File: config.mk
export PLATFORM = asap7
export DESIGN_NAME = uart_rx_param
export DESIGN_NICKNAME = d
export VERILOG_FILES = /design/src/rtl/uart_rx_param.sv
export SDC_FILE = /design/constraint.sdc
export NUM_CORES = 1
export LEC_CHECK = 0
export ABC_AREA = 1
export BUFFER_PORTS_ARGS = -buffer_cell BUFx2_ASAP7_75t_R
export CAP_MARGIN = 25
export CORE_MARGIN = 1.5
export CORE_UTILIZATION = 55
export CORNER = TC
export CTS_CLUSTER_SIZE = 8
export DETAILED_ROUTE_END_ITERATION = 7
export MAX_ROUTING_LAYER = M5
export PLACE_DENSITY_LB_ADDON = 0.05
export SYNTH_ARGS = -nofsm -noshare
export SYNTH_HDL_FRONTEND = slang
export SYNTH_SLANG_ARGS = --single-unit
File: constraint.sdc
# times in ps, capacitances in fF
create_clock -name clk -period 390 [get_ports clk]
set_clock_uncertainty 15 [all_clocks]
set_input_delay 19.5 -clock clk [delete_from_list [all_inputs] [get_ports clk]]
set_output_delay 19.5 -clock clk [all_outputs]
set_load 0.5 [all_outputs]
File: src/rtl/uart_rx_param.sv
// uart_rx_param: parametrised UART receiver with parity/framing/overrun flags and a valid/ready held output.
// Define UART_RX_MAJORITY_EN for 2-of-3 majority sampling around every bit mid-point.
module uart_rx_param #(
    parameter int DATA_BITS   = 8,
    parameter int OVERSAMPLE  = 16,
    parameter int PARITY      = 0,
    parameter int STOP_BITS   = 1,
    parameter int SYNC_STAGES = 2
) (
    input  logic                 clk,
    input  logic                 reset,
    input  logic                 i_Rx_Data,
    input  logic                 i_Rx_Ready,
    output logic                 o_Rx_Valid,
    output logic [DATA_BITS-1:0] o_Rx_Byte,
    output logic                 o_Parity_Err,
    output logic                 o_Frame_Err,
    output logic                 o_Overrun,
    output logic                 o_Busy
);
    localparam int TICK_W = $clog2(OVERSAMPLE);
    localparam int BIT_W  = $clog2(DATA_BITS + 1);
`ifdef UART_RX_MAJORITY_EN
    localparam int MAJ = 1;
`else
    localparam int MAJ = 0;
`endif
    localparam logic [TICK_W-1:0] START_END = TICK_W'(OVERSAMPLE / 2 - 1 + MAJ);
    localparam logic [TICK_W-1:0] BIT_END   = TICK_W'(OVERSAMPLE - 1);
    localparam logic [BIT_W-1:0]  LAST_DATA = BIT_W'(DATA_BITS - 1);
    localparam logic [BIT_W-1:0]  LAST_STOP = BIT_W'(STOP_BITS - 1);
    localparam logic              ODD       = (PARITY == 1);

    typedef enum logic [2:0] {S_IDLE, S_START, S_DATA, S_PARITY, S_STOP, S_BREAK_WAIT} state_t;
    state_t state, state_n;

    logic [SYNC_STAGES-1:0] sync;
    logic                   rx_s, samp, bit_end, complete, frame_err;
    logic [TICK_W-1:0]      tick;
    logic [BIT_W-1:0]       bit_idx;
    logic [DATA_BITS-1:0]   shift, pend_byte;
    logic                   perr, ferr, done, pend_perr, pend_ferr;

    always_ff @(posedge clk)
        sync <= reset ? '1 : {sync[SYNC_STAGES-2:0], i_Rx_Data};

    assign rx_s = sync[SYNC_STAGES-1];

`ifdef UART_RX_MAJORITY_EN
    // hist[1], hist[0], rx_s are the mid-1, mid, mid+1 samples at the decision cycle
    logic [1:0] hist;
    always_ff @(posedge clk)
        hist <= reset ? 2'b11 : {hist[0], rx_s};
    assign samp = (hist[1] & hist[0]) | (hist[1] & rx_s) | (hist[0] & rx_s);
`else
    assign samp = rx_s;
`endif

    assign bit_end   = tick == BIT_END;
    assign frame_err = ferr | ~samp;

    always_ff @(posedge clk)
        state <= reset ? S_IDLE : state_n;

    always_comb begin
        state_n = state;
        case (state)
            S_IDLE:       if (!rx_s) state_n = S_START;
            S_START:      if (tick == START_END) state_n = samp ? S_IDLE : S_DATA;
            S_DATA:       if (bit_end && bit_idx == LAST_DATA) state_n = (PARITY != 0) ? S_PARITY : S_STOP;
            S_PARITY:     if (bit_end) state_n = S_STOP;
            S_STOP:       if (bit_end && bit_idx == LAST_STOP) state_n = (frame_err && !rx_s) ? S_BREAK_WAIT : S_IDLE;
            S_BREAK_WAIT: if (rx_s) state_n = S_IDLE;
            default:      state_n = S_IDLE;
        endcase
    end

    always_comb begin
        o_Busy   = state != S_IDLE;
        complete = state == S_STOP && bit_end && bit_idx == LAST_STOP;
    end

    always_ff @(posedge clk) begin
        if (reset) begin
            tick      <= '0;
            bit_idx   <= '0;
            shift     <= '0;
            perr      <= 1'b0;
            ferr      <= 1'b0;
            done      <= 1'b0;
            pend_byte <= '0;
            pend_perr <= 1'b0;
            pend_ferr <= 1'b0;
        end else begin
            tick    <= (state == S_IDLE || state_n != state || bit_end) ? '0 : tick + 1'b1;
            bit_idx <= (state_n != state) ? '0 : bit_idx + BIT_W'(bit_end);
            if (state == S_DATA && bit_end)
                shift <= {samp, shift[DATA_BITS-1:1]};
            perr <= (state == S_IDLE) ? 1'b0 : (state == S_PARITY && bit_end) ? ((^shift ^ samp) != ODD) : perr;
            ferr <= (state == S_IDLE) ? 1'b0 : (state == S_STOP && bit_end && !samp) ? 1'b1 : ferr;
            done <= complete;
            if (complete) begin
                pend_byte <= shift;
                pend_perr <= perr;
                pend_ferr <= frame_err;
            end
        end
    end

    // a completed frame is only taken if the held slot is free or being consumed this cycle
    always_ff @(posedge clk) begin
        if (reset) begin
            o_Rx_Valid   <= 1'b0;
            o_Rx_Byte    <= '0;
            o_Parity_Err <= 1'b0;
            o_Frame_Err  <= 1'b0;
            o_Overrun    <= 1'b0;
        end else if (done && (!o_Rx_Valid || i_Rx_Ready)) begin
            o_Rx_Valid   <= 1'b1;
            o_Rx_Byte    <= pend_byte;
            o_Parity_Err <= pend_perr;
            o_Frame_Err  <= pend_ferr;
            o_Overrun    <= 1'b0;
        end else if (done) begin
            o_Overrun <= 1'b1;
        end else if (o_Rx_Valid && i_Rx_Ready) begin
            o_Rx_Valid <= 1'b0;
            o_Overrun  <= 1'b0;
        end
    end
endmodule

==> results by group, run 1 <==
Synthesis
  – Synthesized area: roughly 34 sq um
  – Adder-Cell Fraction of Synth Area: 0
  – Compound-Gate Fraction of Synth Area: 0.2118
  – Syn Nets: ~260
  – Main synth FF type: DFFHQNx1
  – Synth Area per Inst: approximately 0.13 sq um
  – Mapped Cells: 253
  – Sequential element share of the synthesized area: 0.3952
  – Largest family of logic cells by synthesized area: simple AND/OR/NAND/NOR gates
  – Library cells used by synthesis: 28
  – Xor/xnor share of the synthesized area: 0.06615
  – Simple-gate share of the synthesized area: 0.2423
  – FF+latch count, synth: 46
  – Yosys warns: 1
  – Async set-reset flop share out of synthesis: 0

Global route
  – Largest net degree at the start of global routing: 23
  – Total GRT Usage: 0.06494
  – First-pass GRT wire length: 784 microns
  – Grt ovf: 0
  – Vias in the first global route: 1821

Pwr
  – Power per Cell Area: 5861 mW/mm^2
  – Leakage: around 35 nW
  – Max IR drop VDD: between 0.001 and 0.0015 V

Clocking
  – Clock sink total: 46
  – Later-pin clock latency in the skew report: approximately 56 ps
  – CTS tree: built
  – CTS Buf Count: 5
  – Clock root cell: BUFx2
  – Setup bufs post-CTS: 0
  – H-tree depth: 2
  – Worst-path clk slew: 38 ps
  – Clk buf depth: 2

Route
  – Routed length on M2: 183 microns
  – DRT iter0 DRCs: 26
  – DR WL/cell: 1.370 microns
  – DR vias: around 1900
  – DR vias/cell: 5.681
  – Total iterations of the first detailed-routing run: 3
  – M4 routed WL: about 28 microns
  – Wire length on M3: roughly 230 microns
  – Total wire length: about 460 microns
  – DRC errors left: 0
  – Antenna viol nets, final: 0

STA
  – Hold Violations, Final: 0
  – Final setup fails: 0
  – Crit path time final: approximately 310 ps
  – Post-route setup TNS: 0 ps
  – Least-Margin Pin Slew: a little over 100 ps
  – Peak Freq: approximately 3.2 GHz
  – Fin crit share: 0.8065
  – Slew Limit Headroom: 0.6784
  – Worst hold slack: 4.327 ps
  – RSZ-0062 raised after global routing: no
  – Final Max Tran Viols: 0
  – Worst setup margin: approximately 75 ps

Critical path
  – Reg2reg end: pend_ferr
  – CP Data Required Time: 431 ps
  – Crit. End Element: flop
  – Critical Path Start Type: flop
  – Reg2reg start: state[0]
  – R2r setup slk: 75 ps
  – Critical path type: flop to flop
  – R2r worst-path depth: 7
  – Crit Path Max Fanout: 12
  – Crit path DAT: roughly 360 ps

Placed design
  – Pre-CTS WS: between 80 and 90 ps
  – Number of port buffers: 16
  – GPL Wtd Cong: roughly 0.52
  – Placed cells: 317
  – Dpl hpwl: ~360 microns
  – Placed Area: between 30 and 40 sq um

Die
  – Initial core utilization: 0.5734
  – Core area: 59.19 sq um
  – Die width: around 11 microns
  – Row count: 28
  – Die area: between 100 and 150 sq um
  – Die H: between 10 and 15 microns
  – I/O Pins: 17

Hold path
  – Hold path depth: 3
  – Hold path endpoint: state[1]
  – Hold path start: reset
  – Worst hold path type: primary input to flop

Cells and area
  – Layout Cells excl Fill: ~330
  – Synth-to-Final Area Change: 9.365%
  – Final Instance Area: approximately 37 sq um
  – Share of cells above drive strength 1: 0.3188
  – Fin nets: about 280
  – Diode count: 0

Job
  – Total of max-cap violations: 0

Run status
  – Run status: completed
==> stage by stage <==
| step | total power [mW] | utilization |
|---|---|---|
| 4_1_cts | 0.2189 | 0.6271 |
| 3_5_place_dp | 0.1603 | 0.6086 |
| 3_3_place_gp | 0.1604 | 0.6086 |
| 5_1_grt | 0.2237 | 0.6271 |
| 2_1_floorplan | 0.1589 | - |
| 6_report | 0.2176 | 0.6271 |
==> cell usage in the layout, fill, tap and decap left out, types with 4 or more instances in the layout <==
master	instances
AND2x2	6
DFFHQNx1	46
XOR2x2	12
NAND2x1	18
NAND3x1	5
INVx2	5
AOI21x1	25
OAI21x1	9
INVx1	35
AO21x1	20
NOR2x1	19
AND3x1	4
OA211x2	10
BUFx2	30
==> cell type report <==
cell class | instances | area (sq um)
Tap cell | 56 | 1.633
Multi-Input combinational cell | 155 | 17.66
Timing Repair Buffer | 24 | 1.764
Clock buffer | 7 | 0.5103
Clock inverter | 1 | 0.07290
Sequential cell | 46 | 13.41
Fill cell | 327 | 22.07
Inverter | 43 | 2.070
==> cell families (layout without fill, tap and decap cells) <==
family,after synthesis,after routing
XOR/XNOR,14,14
flip-flops,46,46
AND/OR/NAND/NOR,74,74
AO/OA/AOI/OAI,67,67
buffers and inverters,52,75
==> metal layers <==
metal / share of wire / global-route usage / up-vias
M2: 0.40 / 0.1013 / 982
M7: 0 / - / -
M1: - / - / 845
M5: 0.029 / 0.01751 / 0
M3: 0.50 / 0.1051 / 49
M4: 0.062 / 0.01795 / 10
M6: 0 / - / 0
==> registers in the layout, summed over array words and instances (netlist names), 2 cells and up <==
signal	count
shift	8
state	3
pend_byte	8
o_Rx_Byte	8
sync	2
tick	4
bit_idx	4
==> synthesized netlist by cell type (5+ instances only) <==
| cell | number | share of area |
|---|---|---|
| NAND2x1 | 18 | 0.046 |
| BUFx2 | 7 | 0.015 |
| AND2x2 | 6 | 0.015 |
| INVx2 | 5 | 0.0086 |
| NOR2x1 | 19 | 0.049 |
| DFFHQNx1 | 46 | 0.40 |
| INVx1 | 35 | 0.045 |
| OAI21x1 | 9 | 0.031 |
| AOI21x1 | 25 | 0.086 |
| NAND3x1 | 5 | 0.024 |
| XOR2x2 | 12 | 0.057 |
| OA211x2 | 10 | 0.034 |
| AO21x1 | 20 | 0.052 |
==> power by group <==
part	switching [mW]	total, mW	internal (mW)
Sequential	0.00106	0.140	0.139
Combinational	0.00869	0.0149	0.00622
Clock	0.0437	0.0628	0.0192
==> how the worst max path moves through the flow <==
| stage | from | to | slack [ps] | cells past startpoint |
|---|---|---|---|---|
| floorplan | tick[0] | bit_idx[0] | 107 | 8 |
| global placement | state[2] | tick[1] | 82 | 8 |
| detailed placement | state[0] | pend_ferr | 80 | 7 |
| CTS | state[0] | pend_ferr | 76 | 7 |
| global route | state[2] | bit_idx[1] | 65 | 8 |
| finish | state[0] | pend_ferr | 75 | 7 |
==> worst max-delay path, stage by stage, from the launching register on <==
cell      delay [ps]
DFFHQNx1          95
AND2x4            37
NAND2x2           11
INVx2             11
AND3x2            47
INVx3             28
OR3x1             33
OA211x2           35
==> repair_timing <==
item,4_1_cts,5_1_grt
setup endpoints to repair,0,0
resized for setup,0,0
hold endpoints to repair,4,0
hold buffers,7,0
(Power assumes the default switching activity.)
==> run 2, diff against run 1 <==
--- a/config.mk
+++ b/config.mk
@@ -5,11 +5,11 @@
 export SDC_FILE = /design/constraint.sdc
 export NUM_CORES = 1
 export LEC_CHECK = 0
-export ABC_AREA = 1
+export ABC_AREA = 0
 export BUFFER_PORTS_ARGS = -buffer_cell BUFx2_ASAP7_75t_R
 export CAP_MARGIN = 25
 export CORE_MARGIN = 1.5
-export CORE_UTILIZATION = 55
+export CORE_UTILIZATION = 54
 export CORNER = TC
 export CTS_CLUSTER_SIZE = 8
 export DETAILED_ROUTE_END_ITERATION = 7
==> constraint.sdc (replaced) <==
# times in ps, capacitances in fF
create_clock -name clk -period 255 [get_ports clk]
set_clock_uncertainty 15 [all_clocks]
set_input_delay 12.75 -clock clk [delete_from_list [all_inputs] [get_ports clk]]
set_output_delay 12.75 -clock clk [all_outputs]
set_load 0.5 [all_outputs]
==> results by group, run 2 <==
Synthesis
  – FF+latch count, synth: 46
  – Yosys warns: 1
  – Area contributors post-synth: DFFHQNx1 44%, OA211x2 12%, NAND2x1 10%
  – Top-count cell post-synth: DFFHQNx1
  – Mapped Cells: approximately 230
  – Most frequent cells after synthesis: 46 x DFFHQNx1, 35 x NAND2x1, 34 x INVx1, 32 x OA211x2, 11 x BUFx2
  – Yosys top cell by area: DFFHQNx1
  – Synthesized area: between 30 and 40 sq um
  – Sequential element share of the synthesized area: 0.4391
  – Syn Nets: approximately 230
  – Library cells used by synthesis: 24
  – Synth Area per Inst: 0.1340 sq um
  – Main synth FF type: DFFHQNx1
  – Top-area cell type share of the netlist area: 0.4391
  – Async set-reset flop share out of synthesis: 0

Pwr
  – Total power draw: between 0.4 and 0.5 mW
  – Power per Cell Area: between 10000 and 15000 mW/mm^2
  – Leakage: about 44 nW
  – Max IR drop VDD: 0.003302 V

STA
  – Worst hold slack: about 4.2 ps
  – Final setup fails: 30
  – RSZ-0062 raised after global routing: yes
  – Hold Violations, Final: 0
  – Fin crit share: 1.220
  – Final Max Tran Viols: 0
  – Least-Margin Pin Slew: around 83 ps
  – Slew Limit Headroom: 0.7393
  – Peak Freq: 3.214 GHz
  – Post-route setup TNS: -953.2 ps
  – Worst setup margin: -56.18 ps
  – Crit path time final: roughly 310 ps

Route
  – Total wire length: between 500 and 600 microns
  – DR vias: roughly 2100
  – Antenna viol nets, final: 0
  – Total iterations of the first detailed-routing run: 2
  – M4 routed WL: between 20 and 30 microns
  – DR vias/cell: 6.186
  – DRC errors left: 0
  – DR WL/cell: between 1.5 and 2 microns
  – DRT iter0 DRCs: 61
  – Wire length on M3: ~240 microns
  – Routed length on M2: around 240 microns

Die
  – Row count: 27
  – Die H: 10.52 microns
  – Die area: 110.7 sq um
  – Die width: around 11 microns
  – Initial core utilization: 0.5582
  – I/O Pins: 17
  – Core area: roughly 55 sq um

Cells and area
  – Largest registers: o_Rx_Byte (8), pend_byte (8), shift (8)
  – Filler cells: 276
  – Synth-to-Final Area Change: 26.40%
  – Commonest non-fill, non-tap cell in the layout: DFFHQNx1
  – Layout Cells excl Fill: between 300 and 400
  – Commonest non-fill, non-tap cells in the layout: 46 x DFFHQNx1, 33 x INVx1, 32 x OA211x2, 30 x BUFx2, 30 x BUFx3
  – Share of cells above drive strength 1: 0.4965
  – Fin nets: around 290
  – Diode count: 0

Job
  – Total of max-cap violations: 0

Placed design
  – GPL Wtd Cong: 0.5633
  – Number of port buffers: 16
  – Pre-CTS WS: -52.71 ps
  – Placed cells: 319
  – Dpl hpwl: around 380 microns

Run status
  – Run status: finished with violations
  – Failing checks: negative setup slack

Critical path
  – Kind of cell adding the most delay to the critical path: simple AND/OR/NAND/NOR gates
  – Buf/Inv on CP: 0
  – Critical Path Start Type: flop
  – CP cell instances: OR4x1, OR4x1, AO21x1, AO22x1, OA211x2, AND5x2
  – CP Data Required Time: 303 ps
  – Cell at the slowest stage of the critical path: DFFHQNx1
  – CP peak stage delay: between 60 and 70 ps
  – Critical path type: flop to flop
  – Most used cell, CP: OR4x1
  – Crit path DAT: about 360 ps
  – Crit. End Element: flop
  – Crit Path Max Fanout: 8

Global route
  – Total GRT Usage: 0.07839
  – Vias in the first global route: 1946
  – Largest net degree at the start of global routing: 32
  – First-pass GRT wire length: between 800 and 900 microns
  – Grt ovf: 0

Hold path
  – Worst hold path type: primary input to flop

Clocking
  – Later-pin clock latency in the skew report: just under 60 ps
  – CTS tree: built
  – H-tree depth: 2
  – Clk buf depth: 2
  – Worst-path clk slew: approximately 45 ps
  – Clock root cell: BUFx2
  – Clock sink total: between 40 and 50
  – CTS Buf Count: 5
[run 2: cell types whose count changed in the layout (fill, tap and decap cells not counted), moves of 7 or more]
cell,before,now
XOR2x2,12,3
OA211x2,10,32
NOR2x1,19,4
XNOR2x2,2,9
OAI21x1,9,2
AOI21x1,25,3
AO21x1,20,3
BUFx3,1,30
NAND2x1,18,27
[run 2: path summary, 6_finish.rpt]
check	start	to	slack, ps	cells after the start
max	tick[3]	bit_idx[1]	-56	6
min	reset	state[2]	4	5
max reg2reg	tick[3]	bit_idx[1]	-56	6
min reg2reg	sync[0]	sync[1]	30	1
[run 2: logic make-up after synthesis]
kind of cell	after synthesis	synth area share
DFF	46	0.4391
and+or+nand+nor	75	0.2348
xor gates and xnor gates	12	0.06301
buffers and inverters	48	0.08735
AOI/OAI and AO/OA	47	0.1757
[run 2: area by class of cell]
class	instances	area (sq um)	area share
Tap cell	54	1.575	0.04079
Inverter	34	1.502	0.03890
Sequential cell	46	13.41	0.3474
Multi-Input combinational cell	134	15.22	0.3943
Timing Repair Buffer	62	5.584	0.1446
Clock buffer	7	1.239	0.03210
Clock inverter	1	0.07290	0.001888
[run 2: stage by stage]
step	utilization	area, sq um
after CTS	0.6989	38.24
after detailed placement	0.6469	35.40
final	0.7056	38.61
after floorplan	-	31.11
after global placement	0.6469	35.40
after global routing	0.7056	38.61
[run 2: worst min-delay path, cell delays in order]
cell     delay [ps]
BUFx2            13
BUFx2            15
BUFx2            22
BUFx2            25
AOI21x1           9
[run 2: report_power, final]
group | total, mW | switching (mW) | internal, mW
clock | 0.172 | 0.0732 | 0.0992
sequential | 0.213 | 0.000424 | 0.212
combinational | 0.0191 | 0.00985 | 0.00922
[run 2: per-layer routing]
layer | vias to the layer above | part of all wire | track usage
M1 | 870 | - | -
M2 | 1140 | 0.46 | 0.1454
M3 | 72 | 0.47 | 0.1119
M4 | 9 | 0.056 | 0.01935
M5 | 0 | 0.019 | 0.01662
M6 | 0 | 0 | -
M7 | - | 0 | -
[run 2: repair_timing]
action / in CTS / in global routing
hold endpoints to repair: 13 / 0
setup buffers: 1 / 1
setup endpoints to repair: 29 / 31
gates resized for setup: 14 / 6
pin swaps: 18 / 3
gates cloned: 1 / 0
hold buffers: 9 / 0
==> run 3, diff against run 2 <==
--- a/config.mk
+++ b/config.mk
@@ -8,7 +8,7 @@
 export ABC_AREA = 0
 export BUFFER_PORTS_ARGS = -buffer_cell BUFx2_ASAP7_75t_R
 export CAP_MARGIN = 25
-export CORE_MARGIN = 1.5
+export CORE_MARGIN = 0.5
 export CORE_UTILIZATION = 54
 export CORNER = TC
 export CTS_CLUSTER_SIZE = 8
==> results by group, run 3 (same netlist as run 2, synthesis figures left out) <==
Die
  – I/O Pins: 17
  – Row count: 27
  – Die width: approximately 8.5 microns
  – Die area: ~73 sq um
  – Die H: 8.520 microns
  – Core area: around 54 sq um
  – Initial core utilization: 0.5623

Placed design
  – Dpl hpwl: between 300 and 400 microns
  – GPL Wtd Cong: between 0.5 and 0.6
  – Number of port buffers: 16

Critical path
  – Cell at the slowest stage of the critical path: DFFHQNx1
  – Critical path type: flop to flop
  – R2r setup slk: -55 ps
  – Critical Path Start Type: flop
  – CP peak stage delay: about 62 ps
  – Reg2reg end: bit_idx[1]
  – Reg2reg start: tick[1]
  – CP Data Required Time: roughly 300 ps
  – Crit. End Element: flop
  – Crit Path Max Fanout: 8
  – Crit path DAT: 352 ps
  – R2r worst-path depth: 6
  – CP cell instances: OR4x1, OR5x1, OA21x2, AO22x1, OA211x2, AND5x2

Route
  – Max layer used: M5
  – DR WL/cell: around 1.5 microns
  – DR vias/cell: 6.126
  – Total iterations of the first detailed-routing run: 3
  – Antenna viol nets, final: 0
  – Routed length on M2: 196 microns
  – Total wire length: about 500 microns
  – DRC errors left: 0
  – Wire length on M3: roughly 270 microns
  – M4 routed WL: 28 microns
  – DRT iter0 DRCs: 23
  – DR vias: between 2000 and 2500

Global route
  – Largest net degree at the start of global routing: 25
  – Total GRT Usage: 0.1218
  – Grt ovf: 0
  – First-pass GRT wire length: approximately 840 microns
  – Vias in the first global route: around 2000

Cells and area
  – Share of cells above drive strength 1: 0.4965
  – FF+latch area: about 13 sq um
  – Final core utilization: 0.7136
  – Fin nets: a little under 300
  – Commonest non-fill, non-tap cell in the layout: DFFHQNx1
  – Filler cells: 274
  – Footprint of the multi-input gates: 15.19 sq um
  – Commonest non-fill, non-tap cells in the layout: 45 x DFFHQNx1, 34 x INVx1, 33 x BUFx3, 32 x OA211x2, 30 x BUFx2
  – Largest registers: o_Rx_Byte (8), pend_byte (8), shift (8)
  – Synth-to-Final Area Change: 26.92%
  – Diode count: 0

Clocking
  – CTS Buf Count: 5
  – Clock root cell: BUFx2
  – Clk buf depth: 2
  – H-tree depth: 2
  – Clock sink total: between 40 and 50
  – Worst-path clk slew: about 43 ps
  – CTS tree: built
  – Later-pin clock latency in the skew report: between 50 and 60 ps

Hold path
  – Hold path start: reset
  – Hold path endpoint: state[0]
  – Hold path depth: 5
  – Worst hold path type: primary input to flop

Pwr
  – Leakage: between 40 and 50 nW
  – Power per Cell Area: 9894 mW/mm^2
  – Max IR drop VDD: between 0.002 and 0.003 V

Job
  – Total of max-cap violations: 0

STA
  – Final setup fails: 21
  – Slew Limit Headroom: 0.7382
  – Final Max Tran Viols: 0
  – Peak Freq: roughly 3.2 GHz
  – Crit path time final: 310.2 ps
  – Worst setup margin: -55.21 ps
  – Hold Violations, Final: 0
  – RSZ-0062 raised after global routing: yes
  – Least-Margin Pin Slew: ~84 ps
  – Fin crit share: 1.217
  – Post-route setup TNS: -858.3 ps

Run status
  – Run status: finished with violations
  – Failing checks: negative setup slack
==> run 3: changes by cell type in the layout (fill, tap and decap cells not counted), sizes merged <==
| cell | before | now |
|---|---|---|
| BUF | 69 | 73 |
| OR2 | 7 | 8 |
| INV | 35 | 34 |
==> run 3: metal layers <==
| metal | track usage | vias up |
|---|---|---|
| M1 | - | 879 |
| M2 | 0.1988 | 1120 |
| M3 | 0.2021 | 84 |
| M4 | 0.02669 | 12 |
| M5 | 0.02539 | 0 |
| M6 | - | 0 |
| M7 | - | - |
==> run 3: worst max path at each step <==
stage | start | endpoint | slack, ps | cells after the start
finish | tick[1] | bit_idx[1] | -55 | 6
global route | tick[1] | bit_idx[1] | -61 | 6
CTS | tick[0] | bit_idx[1] | -56 | 6
detailed placement | tick[1] | bit_idx[1] | -53 | 6
global placement | tick[2] | bit_idx[1] | -49 | 6
floorplan | tick[3] | bit_idx[1] | -75 | 8
==> run 3: through the flow <==
step	instance area (sq um)	hold slack [ps]	power (mW)	instances	setup slack, ps
after floorplan	31.11	7.874	0.2335	228	-74.62
after global placement	35.75	21.31	0.2390	321	-48.61
after detailed placement	35.75	21.52	0.2393	321	-52.92
after CTS	38.00	0.6392	0.3839	341	-55.82
after global routing	38.77	0.5420	0.3906	342	-60.94
final	38.77	1.338	0.3836	342	-55.21
==> run 3: layout make-up <==
type	count	area share
multi-input combinational	135	0.3919
sequential	46	0.3464
timing repair buffer	65	0.1538
tap	54	0.04062
inverter	34	0.03836
clock buffer	8	0.02896
==> run 3: power breakdown <==
part	leakage (nW)	switching, mW	internal, mW	total, mW
registers	10.1	0.000477	0.212	0.213
clock network	1.50	0.0697	0.0822	0.152
logic	32.7	0.00967	0.00932	0.0190
==> run 3: repair_timing <==
action	CTS	global route
hold buffers	9	0
resized for setup	6	10
setup buffers	2	0
endpoints found under the setup margin	28	29
cloned	1	1
pin swaps	24	9
hold endpoints to repair	10	0
==> run 3: worst max-delay path, delay by kind of cell, from the launching register on <==
kind,cells,cell delay (ps)
flip-flops,1,62
AO/OA/AOI/OAI,3,101
AND/OR/NAND/NOR,3,131
